==> config.mk <==
export PLATFORM = asap7
export DESIGN_NAME = hada_widen_pack
export DESIGN_NICKNAME = d
export VERILOG_FILES = /design/src/rtl/hada_pkg.sv /design/src/rtl/hada_widen_pack_lane_insert.sv /design/src/rtl/hada_widen_pack.sv
export SDC_FILE = /design/constraint.sdc
export NUM_CORES = 1
export LEC_CHECK = 0
export BUFFER_PORTS_ARGS = -buffer_cell BUFx3_ASAP7_75t_R
export CAP_MARGIN = 30
export CORE_MARGIN = 1
export CORE_UTILIZATION = 45
export CORNER = BC
export DETAILED_ROUTE_END_ITERATION = 8
export MAX_ROUTING_LAYER = M5
export PLACE_DENSITY = 0.68
export SLEW_MARGIN = 15
export SYNTH_ARGS = -nofsm -noshare
export SYNTH_HDL_FRONTEND = slang
export SYNTH_SLANG_ARGS = --single-unit
==> constraint.sdc <==
# times in ps, capacitances in fF
create_clock -name clk -period 550 [get_ports clk]
set_input_delay 55 -clock clk [delete_from_list [all_inputs] [get_ports clk]]
set_output_delay 55 -clock clk [all_outputs]
set_load 1 [all_outputs]
==> src/rtl/hada_pkg.sv <==
// Shared hada types and helpers for the narrow/wide lane utilities.
package hada;

  typedef logic [63:0] ulongint;

  function automatic int lanesOf(int ew);
    return 64 / ew;
  endfunction

endpackage

==> src/rtl/hada_widen_pack_lane_insert.sv <==
// Combinational lane insert: writes in_data into lane idx of acc, keeps lower lanes, zeroes lanes above idx.
module hada_lane_insert
  import hada::*;
#(
  parameter  int EW    = 8,
  localparam int LANES = lanesOf(EW),
  localparam int IW    = (LANES > 1) ? $clog2(LANES) : 1
) (
  input  ulongint         acc,
  input  logic [IW-1:0]   idx,
  input  logic [EW-1:0]   in_data,
  output ulongint         word
);

  always_comb begin
    word = '0;
    for (int i = 0; i < LANES; i++) begin
      if (IW'(i) < idx) begin
        word[i*EW +: EW] = acc[i*EW +: EW];
      end else if (IW'(i) == idx) begin
        word[i*EW +: EW] = in_data;
      end
    end
  end

endmodule

==> src/rtl/hada_widen_pack.sv <==
// Stream upsizer: packs EW-bit elements into 64-bit words, lane 0 in the LSBs; in_last closes a word early.
// Optional per-word valid-lane count on out_cnt when HADA_WIDEN_PACK_CNT_EN is defined.
module hada_widen_pack
  import hada::*;
#(
  parameter  int EW    = 8,
  localparam int LANES = lanesOf(EW),
  localparam int IW    = (LANES > 1) ? $clog2(LANES) : 1,
  localparam int CW    = $clog2(LANES + 1)
) (
  input  logic          clk,
  input  logic          rst,
  input  logic          in_valid,
  output logic          in_ready,
  input  logic [EW-1:0] in_data,
  input  logic          in_last,
  output logic          out_valid,
  input  logic          out_ready,
  output ulongint       out_data,
  output logic          out_last
`ifdef HADA_WIDEN_PACK_CNT_EN
  ,
  output logic [CW-1:0] out_cnt
`endif
);

  if (!(EW == 8 || EW == 16 || EW == 32 || EW == 64)) begin : g_bad_ew
    $error("hada_widen_pack: EW must be 8, 16, 32 or 64");
  end

  ulongint       acc_q, acc_d;
  ulongint       out_data_q, out_data_d;
  ulongint       ins_word;
  logic [IW-1:0] idx_q, idx_d;
  logic          out_valid_q, out_valid_d;
  logic          out_last_q, out_last_d;
  logic          out_free, accept, complete;

  hada_lane_insert #(.EW(EW)) u_insert (
    .acc    (acc_q),
    .idx    (idx_q),
    .in_data(in_data),
    .word   (ins_word)
  );

  always_comb begin
    out_free    = !out_valid_q || out_ready;
    accept      = in_valid && out_free;
    complete    = (idx_q == IW'(LANES - 1)) || in_last;
    acc_d       = acc_q;
    idx_d       = idx_q;
    out_data_d  = out_data_q;
    out_last_d  = out_last_q;
    out_valid_d = out_valid_q;
    if (out_valid_q && out_ready) begin
      out_valid_d = 1'b0;
    end
    if (accept) begin
      if (complete) begin
        // A completing accept overrides the drain above, so words stream back-to-back.
        out_data_d  = ins_word;
        out_last_d  = in_last;
        out_valid_d = 1'b1;
        acc_d       = '0;
        idx_d       = '0;
      end else begin
        for (int i = 0; i < LANES; i++) begin
          if (IW'(i) == idx_q) begin
            acc_d[i*EW +: EW] = in_data;
          end
        end
        idx_d = idx_q + 1'b1;
      end
    end
  end

  always_ff @(posedge clk or posedge rst) begin
    if (rst) begin
      acc_q       <= '0;
      idx_q       <= '0;
      out_data_q  <= '0;
      out_last_q  <= 1'b0;
      out_valid_q <= 1'b0;
    end else begin
      acc_q       <= acc_d;
      idx_q       <= idx_d;
      out_data_q  <= out_data_d;
      out_last_q  <= out_last_d;
      out_valid_q <= out_valid_d;
    end
  end

`ifdef HADA_WIDEN_PACK_CNT_EN
  logic [CW-1:0] cnt_q, cnt_d;

  always_comb begin
    cnt_d = cnt_q;
    if (accept && complete) begin
      cnt_d = CW'(idx_q) + CW'(1);
    end
  end

  always_ff @(posedge clk or posedge rst) begin
    if (rst) begin
      cnt_q <= '0;
    end else begin
      cnt_q <= cnt_d;
    end
  end

  assign out_cnt = cnt_q;
`endif

  assign in_ready  = out_free;
  assign out_valid = out_valid_q;
  assign out_data  = out_data_q;
  assign out_last  = out_last_q;

endmodule
==> impl_metrics.env, run 1 <==
export IMPL_cp_max_fo=56
export IMPL_gp_congestion=0.588
export IMPL_initial_core_util_pct=45.7
export IMPL_vias_per_cell=7.03
export IMPL_clock_sinks=125
export IMPL_cts_resized=0
export IMPL_grt_pass1_vias=5732
export IMPL_rr_startpoint="idx_q[0]$_DFFE_PP0P_"
export IMPL_cp_arrival_ps=385
export IMPL_rows=52
export IMPL_report_final_slew_viol_count=0
export IMPL_clock_latency_ps=61
export IMPL_drc=0
export IMPL_cap_viol_max_count=0
export IMPL_reg2reg_to="out_data[43]$_DFFE_PP0P_"
export IMPL_slew_headroom_pct=38.0
export IMPL_rsz0062_at_grt="false"
export IMPL_wl_m3_um=935
export IMPL_final_setup_viol_count=0
export IMPL_syn2layout_area_growth_pct=19.0
export IMPL_fin_nets=817
export IMPL_syn_cell_area_um2=90.8
export IMPL_cts_tree="built"
export IMPL_nFillCells=1041
export IMPL_avgSynthCellArea_um2=0.145
export IMPL_postRouteAntennaNets=0
export IMPL_grt_first_pass_wirelength_um=3000
export IMPL_clock_fmax_mhz=3040
export IMPL_core_area_um2=199
export IMPL_cp_required_ps=605
export IMPL_ys_warn_count=1
export IMPL_drt_total_wl_um=1900
export IMPL_root_buffer="BUFx4"
export IMPL_cts_buffers=17
export IMPL_diodes=0
export IMPL_r2r_cells=5
export IMPL_startpoint="idx_q[0]$_DFFE_PP0P_"
export IMPL_place_hpwl_um=1270
export IMPL_criticalPathCategory="reg2reg"
export IMPL_vdd_drop_max_mv=2.82
export IMPL_m2_length_um=693
export IMPL_dieHeight_um=16.2
export IMPL_fin_tns_setup_ps=0
export IMPL_min_period_over_period_pct=59.8
export IMPL_power_density_nw_per_um2=10100
export IMPL_wl_per_cell_um=2.07
export IMPL_die_w_um=16.2
export IMPL_ctsHoldBuffers=0
export IMPL_cts_setup_buffers=0
export IMPL_grt_overflow=0
export IMPL_clkTransAtPathRegs_ps=11
export IMPL_ys_ff_latch=125
export IMPL_grt_usage_pct=11.7
export IMPL_hp_class="in2reg"
export IMPL_final_hold_viol_count=0
export IMPL_clockBufferDepth=2
export IMPL_min_period_ps=329
export IMPL_syn_instance_count=625
export IMPL_io_pin_count=80
export IMPL_htreeDepth=4
export IMPL_clock_skew_ps=3.78
export IMPL_cp_endpoint="out_data[43]$_DFFE_PP0P_"
export IMPL_yosysSeqAreaShare_pct=52.2
export IMPL_grt_max_degree=57
export IMPL_die_area_um2=263
export IMPL_yosysUniqueCellTypes=28
export IMPL_endpoint_kind="register"
export IMPL_r2r_slack_ps=221
export IMPL_power_leakage_uw=0.0506
export IMPL_final_util_pct=54.4
export IMPL_outcome="completed"
export IMPL_io_buffer_count=79
export IMPL_worstMarginPinSlew_ps=198
export IMPL_worstSetupStartpointType="register"
export IMPL_vias=6465
export IMPL_routed_wl_m4_um=221
export IMPL_drt_iter0_drc=215
export IMPL_firstDrtPassIters=5
export IMPL_drive_gt1_share_pct=24.9
## through the flow
stage          power (uW)  setup WS (ps)  area, um2  hold slack [ps]  instances
2_1_floorplan         634            263       96.3             36.9        749
3_3_place_gp          692            246        102             37.9        888
3_5_place_dp          697            239        103             38.3        889
4_1_cts              1100            235        108             5.96        919
5_1_grt              1130            209        108             5.28        919
6_report             1090            221        108             6.34        919
## worst min path at each step
stage	start	to	slack, ps	depth (start not counted)
2_1_floorplan	out_data[48]$_DFFE_PP0P_	out_data[48]$_DFFE_PP0P_	37	1
3_3_place_gp	acc_q[16]$_DFFE_PP0P_	acc_q[16]$_DFFE_PP0P_	38	1
3_5_place_dp	acc_q[16]$_DFFE_PP0P_	acc_q[16]$_DFFE_PP0P_	38	1
4_1_cts	in_valid	out_valid$_DFF_PP0_	6	3
5_1_grt	in_valid	out_valid$_DFF_PP0_	5	3
6_report	in_valid	out_valid$_DFF_PP0_	6	3
## power breakdown
part | internal [uW] | switching (uW)
Combinational | 149 | 162
Sequential | 345 | 36.6
Clock | 265 | 136
Total | 759 | 334
## layer usage
metal  vias up  part of all wire [%]  GRT usage, %
M5           0                   2.6          2.22
M3         498                    49          17.5
M7           -                     0             -
M2        3592                    36          22.0
M6           0                     0             -
M1        2311                     -             -
M4          64                    12          2.39
## cells in the mapped netlist
library cell | count | area, um2
OA211x2 | 13 | 1.52
AND5x1 | 1 | 0.117
DFFASRHQNx1 | 125 | 47.4
AO221x1 | 16 | 2.33
XNOR2x2 | 1 | 0.160
AO32x1 | 16 | 1.87
INVx1 | 101 | 4.42
AND5x2 | 1 | 0.292
OAI21x1 | 25 | 2.92
AND3x1 | 32 | 2.80
BUFx12f | 1 | 0.262
AO21x1 | 70 | 6.12
BUFx4f | 3 | 0.350
OR3x1 | 10 | 0.875
INVx2 | 3 | 0.175
OA21x2 | 61 | 6.23
AND4x1 | 5 | 0.510
AOI21x1 | 10 | 1.17
BUFx2 | 29 | 2.11
NOR2x1 | 15 | 1.31
OR2x2 | 4 | 0.350
NAND2x1 | 61 | 5.34
TIEHIx1 | 1 | 0.0437
NAND2x2 | 1 | 0.146
NOR3x1 | 1 | 0.160
BUFx6f | 4 | 0.583
AND2x2 | 4 | 0.350
BUFx3 | 11 | 0.962
## flip-flops by register name, indices dropped and copies added (netlist names)
| signal | flops |
|---|---|
| out_last | 1 |
| acc_q | 56 |
| out_data | 64 |
| out_valid | 1 |
| idx_q | 3 |
## layout by cell type, fill, tap and decap left out, types with 3 or more instances in the layout
cell type	netlist	final
AO21x1	70	70
BUFx3	11	83
INVx2	3	3
AND3x1	32	32
NAND2x1	61	61
AND4x1	5	5
OAI21x1	25	25
DFFASRHQNx1	125	125
OA21x2	61	61
BUFx8	0	5
BUFx12	0	4
AOI21x1	10	10
INVx3	0	4
NOR2x1	15	15
OA211x2	13	13
OR3x1	10	10
OR2x2	4	4
AND2x2	4	4
TIEHIx1	1	125
AO32x1	16	16
INVx1	101	100
BUFx10	0	16
AO221x1	16	16
## worst max-delay path: stages (launching register included)
cell,delay [ps]
DFFASRHQNx1,42
BUFx3,43
NOR3x1,44
OA21x2,63
OA211x2,69
AO21x1,17
## final cells by class
cell class	count	area (um2)	share of cell area, %
Sequential cell	125	47.4	43.8
Multi-Input combinational cell	347	34.6	32.0
Timing Repair Buffer	84	7.58	7.01
Tie cell	125	5.47	5.06
Clock buffer	27	5.25	4.86
Inverter	104	4.62	4.28
Tap cell	104	3.03	2.81
Clock inverter	3	0.219	0.202
## logic make-up after synthesis
family,after synthesis,share of synthesized area (%)
compound gates,211,24.4
buf+inv,152,9.76
simple gates,135,13.5
flops,125,52.2
xor+xnor,1,0.177
other cells,1,0.0481
(Power assumes the default switching activity.)
==> inputs of run 2 (changes only) <==
- ABC_AREA: not set -> 1
- PLACE_DENSITY: 0.68 -> 0.7
- clock period: 550 -> 260 ps (I/O delays scaled with it)
==> run 2 against run 1 <==
Cell count rose by 11%. Clock skew grew 0.39 ps. Critical path depth did not move. Critical path type unchanged. Largest power group unchanged.
==> impl_metrics.env, run 2 <==
export IMPL_worstSetupStartpointType="register"
export IMPL_cp_common_cell="NAND2x2"
export IMPL_dieHeight_um=16.9
export IMPL_synth_area_leaders="DFFASRHQNx1, NAND2x1, OAI21x1, INVx1, AOI22x1"
export IMPL_async_reset_ff_share_pct=100
export IMPL_dpl_cell_count=973
export IMPL_fin_nets=912
export IMPL_slew_headroom_pct=62.0
export IMPL_power_density_nw_per_um2=19200
export IMPL_ys_warn_count=1
export IMPL_grt_usage_pct=11.2
export IMPL_cp_required_ps=307
export IMPL_synth_top_area_share_pct=47.7
export IMPL_grt_first_pass_wirelength_um=3060
export IMPL_p_clk_share_pct=36.3
export IMPL_cp_slowest_stage_delay_ps=76
export IMPL_final_setup_viol_count=0
export IMPL_cp_slowest_cell="DFFASRHQNx1"
export IMPL_criticalPathCategory="reg2reg"
export IMPL_cp_arrival_ps=280
export IMPL_synth_most_common_cell="NAND2x1"
export IMPL_gp_congestion=0.587
export IMPL_crit_chain="NAND2x2 > NOR2x2 > NAND2x2 > NAND3x1 > NAND2x1"
export IMPL_cts_buffers=17
export IMPL_grt_pass1_vias=5957
export IMPL_cp_max_fo=10
export IMPL_place_ws_ps=29.6
export IMPL_ys_ff_latch=125
export IMPL_outcome="completed"
export IMPL_report_final_slew_viol_count=0
export IMPL_clock_skew_ps=4.16
export IMPL_place_hpwl_um=1310
export IMPL_yosysUniqueCellTypes=26
export IMPL_layout_common_cells="NAND2x1, INVx1, DFFASRHQNx1, TIEHIx1, OAI21x1"
export IMPL_seqPwrFrac_pct=32.0
export IMPL_vias=6503
export IMPL_power_leakage_uw=0.0599
export IMPL_crit_family="simple AND/OR/NAND/NOR gates"
export IMPL_initial_core_util_pct=46.0
export IMPL_power_switching_uw=828
export IMPL_yosysTopAreaCell="DFFASRHQNx1"
export IMPL_clock_sinks=125
export IMPL_min_period_over_period_pct=89.7
export IMPL_diodes=0
export IMPL_core_area_um2=216
export IMPL_min_period_ps=233
export IMPL_clock_fmax_mhz=4290
export IMPL_worstMarginPinSlew_ps=122
export IMPL_drt_iter0_drc=112
export IMPL_firstDrtPassIters=4
export IMPL_rr_startpoint="idx_q[2]$_DFFE_PP0P_"
export IMPL_comb_power_share_pct=31.6
export IMPL_die_area_um2=284
export IMPL_synth_commonest_cells="NAND2x1, INVx1, DFFASRHQNx1"
export IMPL_p_int_uw=1470
export IMPL_cts_tree="built"
export IMPL_cts_setup_buffers=0
export IMPL_synth_ff_type="DFFASRHQNx1"
export IMPL_grt_overflow=0
export IMPL_io_pin_count=80
export IMPL_endpoint_kind="register"
export IMPL_root_buffer="BUFx4"
export IMPL_avgSynthCellArea_um2=0.146
export IMPL_drive_gt1_share_pct=19.6
export IMPL_io_buffer_count=79
export IMPL_final_common_cell="NAND2x1"
export IMPL_syn2layout_area_growth_pct=20.8
export IMPL_hp_start="in_data[5]"
export IMPL_path_buf_inv=0
export IMPL_yosysSeqAreaShare_pct=47.7
export IMPL_postRouteAntennaNets=0
export IMPL_startpoint="idx_q[2]$_DFFE_PP0P_"
export IMPL_die_w_um=16.9
export IMPL_clkTransAtPathRegs_ps=12
export IMPL_largest_register_ffs=64
export IMPL_final_util_pct=55.6
export IMPL_whs_ps=2.18
export IMPL_vdd_drop_max_mv=6.69
export IMPL_syn_cell_area_um2=99.3
export IMPL_cap_viol_max_count=0
export IMPL_drc=0
export IMPL_syn_instance_count=678
export IMPL_vias_per_cell=6.38
export IMPL_drt_total_wl_um=1920
export IMPL_worst_slack_ps=26.8
export IMPL_clockBufferDepth=2
export IMPL_final_hold_viol_count=0
export IMPL_htreeDepth=4
export IMPL_fin_tns_setup_ps=0
export IMPL_swShare_pct=36.0
export IMPL_final_cells=1020
export IMPL_wl_per_cell_um=1.88
export IMPL_rows=54
export IMPL_rsz0062_at_grt="false"
export IMPL_grt_max_degree=49
export IMPL_clock_latency_ps=62
export IMPL_hp_class="in2reg"
run 2: cell type report:
| cell class | instances | area, um2 |
|---|---|---|
| fillers | 1177 | 95.7 |
| clock buffers | 25 | 4.84 |
| inverters | 141 | 6.31 |
| flip-flops and latches | 125 | 47.4 |
| well taps | 108 | 3.15 |
| clock inverters | 7 | 0.583 |
| multi-input cells | 375 | 42.1 |
| repair buffers | 114 | 10.2 |
| tie cells | 125 | 5.47 |
run 2: tightest hold or removal path, stage by stage:
cell,delay (ps)
BUFx2,10
BUFx3,19
OAI21x1,13
OAI21x1,6
run 2: cells by family (layout without fill, tap and decap cells):
kind of cell / Yosys count / in the layout / share of synthesized area (%)
other: 1 / 125 / 0.0440
buffers and inverters: 177 / 287 / 9.86
DFF: 125 / 125 / 47.7
AOI/OAI and AO/OA: 174 / 174 / 21.6
and+or+nand+nor: 201 / 201 / 20.7
run 2: final timing paths:
path	endpoint	slack (ps)	depth (start not counted)
hold / removal	out_data[5]$_DFFE_PP0P_	2	4
min in group asynchronous	out_data[21]$_DFFE_PP0P_	11	4
max in group asynchronous	acc_q[49]$_DFFE_PP0P_	175	5
setup reg to reg	acc_q[9]$_DFFE_PP0P_	27	5
hold reg to reg	out_data[62]$_DFFE_PP0P_	38	1
setup / recovery	acc_q[9]$_DFFE_PP0P_	27	5
run 2: power groups by stage:
stage	registers [uW]	clock network (uW)	logic, uW
2_1_floorplan	737	0	591
3_3_place_gp	748	0	721
3_5_place_dp	749	0	724
4_1_cts	738	845	733
5_1_grt	743	865	767
6_report	738	836	728
run 2: routing by layer:
metal  track usage [%]  vias up  wire length, um
M3                16.4      332              914
M2                21.0     3672              781
M1                   -     2441                -
M5                2.38        0               50
M6                   -        0                0
M7                   -        -                0
M4                2.31       58              170
run 2: through the flow:
step	total power [uW]	cell area, um2
6_report	2300	120
4_1_cts	2320	120
3_3_place_gp	1470	113
2_1_floorplan	1330	105
3_5_place_dp	1470	113
5_1_grt	2380	120
run 2: what timing repair did:
| item | CTS | global route |
|---|---|---|
| resized for setup | 0 | 0 |
| endpoints found under the hold margin | 111 | 0 |
| hold buffers | 15 | 0 |
==> inputs of run 3 (changes only) <==
- CORE_ASPECT_RATIO: not set -> 0.75
- clock period: 260 -> 200 ps (I/O delays scaled with it)
==> run 3 against run 2 <==
Sequential share of layout area decreased by 1.0 points. Die area increased by 0.22%. Non-clock buffer count increased by 38. Hold slack improved by 1.1 ps. Sequential power increased by 29%. Cell count increased by 2.4%. Clock skew decreased by 0.65 ps. First-iteration DRC count increased by 55%. Count of clock-buffer cells in the layout unchanged. Setup slack got worse by 23 ps. Largest cell class unchanged. Largest power group unchanged. Highest routed layer unchanged.
==> impl_metrics.env, run 3 (same netlist as run 2, synthesis figures left out) <==
export IMPL_r2r_slack_ps=4
export IMPL_vdd_drop_max_mv=8.30
export IMPL_final_hold_viol_count=0
export IMPL_worstSetupStartpointType="register"
export IMPL_syn2layout_area_growth_pct=24.0
export IMPL_grt_pass1_vias=6149
export IMPL_grt_max_degree=55
export IMPL_criticalPathCategory="reg2reg"
export IMPL_r2r_cells=6
export IMPL_whs_ps=3.24
export IMPL_outcome="completed"
export IMPL_clock_skew_ps=3.51
export IMPL_reg2reg_to="out_data[54]$_DFFE_PP0P_"
export IMPL_cp_slowest_cell="DFFASRHQNx1"
export IMPL_cp_max_fo=18
export IMPL_htreeDepth=4
export IMPL_multi_input_area_um2=42.1
export IMPL_cp_endpoint="out_data[54]$_DFFE_PP0P_"
export IMPL_cp_slowest_stage_delay_ps=63
export IMPL_crit_family="flip-flops"
export IMPL_endpoint_kind="register"
export IMPL_rr_startpoint="idx_q[1]$_DFFE_PP0P_"
export IMPL_fin_tns_setup_ps=0
export IMPL_layout_common_cells="NAND2x1, INVx1, DFFASRHQNx1, TIEHIx1, OAI21x1"
export IMPL_grt_usage_pct=12.0
export IMPL_root_buffer="BUFx4"
export IMPL_startpoint="idx_q[1]$_DFFE_PP0P_"
export IMPL_clock_latency_ps=61
export IMPL_grt_first_pass_wirelength_um=3300
export IMPL_min_period_ps=196
export IMPL_wl_per_cell_um=2.00
export IMPL_cap_viol_max_count=0
export IMPL_place_ws_ps=6.45
export IMPL_grt_overflow=0
export IMPL_report_final_slew_viol_count=0
export IMPL_clkTransAtPathRegs_ps=11
export IMPL_vias=6825
export IMPL_drt_total_wl_um=2080
export IMPL_place_hpwl_um=1370
export IMPL_power_density_nw_per_um2=24700
export IMPL_crit_chain="NOR2x2 > BUFx3 > AND2x2 > AOI22x1 > OAI21x1 > BUFx2"
export IMPL_worst_slack_ps=3.63
export IMPL_drt_iter0_drc=174
export IMPL_dieHeight_um=14.9
export IMPL_final_common_cell="NAND2x1"
export IMPL_clock_fmax_mhz=5090
export IMPL_min_period_over_period_pct=98.2
export IMPL_power_leakage_uw=0.0634
export IMPL_core_area_um2=217
export IMPL_postRouteAntennaNets=0
export IMPL_io_buffer_count=79
export IMPL_firstDrtPassIters=4
export IMPL_seq_area_um2=47.4
export IMPL_die_w_um=19.2
export IMPL_rsz0062_at_grt="true"
export IMPL_path_buf_inv=2
export IMPL_nFillCells=1150
export IMPL_clock_sinks=125
export IMPL_cp_depth=6
export IMPL_drive_gt1_share_pct=22.8
export IMPL_vias_per_cell=6.54
export IMPL_diodes=0
export IMPL_rows=47
export IMPL_drc=0
export IMPL_clockBufferDepth=2
export IMPL_cp_required_ps=247
export IMPL_largest_register_ffs=64
export IMPL_slew_headroom_pct=61.0
export IMPL_worstMarginPinSlew_ps=125
export IMPL_fin_nets=950
export IMPL_cts_buffers=17
export IMPL_io_pin_count=80
export IMPL_die_area_um2=285
export IMPL_gp_congestion=0.620
export IMPL_final_setup_viol_count=0
export IMPL_hp_class="in2reg"
export IMPL_cp_arrival_ps=243
export IMPL_initial_core_util_pct=45.7
export IMPL_cts_tree="built"
## run 3: worst min-delay path by stage
stage	startpoint	to	slack, ps	cells past startpoint
6_report	in_data[1]	acc_q[1]$_DFFE_PP0P_	3	5
5_1_grt	in_data[1]	acc_q[1]$_DFFE_PP0P_	0.8	5
4_1_cts	in_data[1]	acc_q[1]$_DFFE_PP0P_	0.2	5
3_5_place_dp	rst	out_data[20]$_DFFE_PP0P_	33	2
3_3_place_gp	rst	out_data[19]$_DFFE_PP0P_	33	2
2_1_floorplan	out_ready	out_valid$_DFF_PP0_	29	3
## run 3: power breakdown
group          switching (uW)  internal, uW
clock network             405           681
registers                65.6           888
logic                     623           376
## run 3: final cells by class
class	count	share of cell area [%]
Clock buffer	25	3.89
Clock inverter	7	0.474
Inverter	141	5.13
Multi-Input combinational cell	375	34.2
Sequential cell	125	38.5
Tap cell	94	2.23
Tie cell	125	4.44
Timing Repair Buffer	152	11.2
## run 3: worst min-delay path, cell delays in order
cell	delay, ps
BUFx2	10
BUFx2	12
BUFx3	14
NAND3x1	12
OAI21x1	6
## run 3: repair_timing
item	in CTS	in global routing
setup buffers	0	1
hold endpoints to repair	101	4
setup endpoints to repair	0	13
hold buffers	32	3
resized for setup	0	2
## run 3: through the flow
| step | util, % | std cells | total power [uW] | cell area, um2 |
|---|---|---|---|---|
| floorplan | - | 802 | 1730 | 105 |
| global placement | 52.9 | 976 | 1940 | 115 |
| detailed placement | 52.9 | 976 | 1950 | 115 |
| CTS | 56.5 | 1040 | 3050 | 123 |
| global route | 56.7 | 1044 | 3140 | 123 |
| finish | 56.7 | 1044 | 3040 | 123 |
## run 3: metal layers
layer / GRT usage (%) / routed length, um
M2: 23.4 / 835
M3: 16.7 / 975
M4: 3.74 / 236
M5: 1.75 / 38
M6: - / 0
M7: - / 0
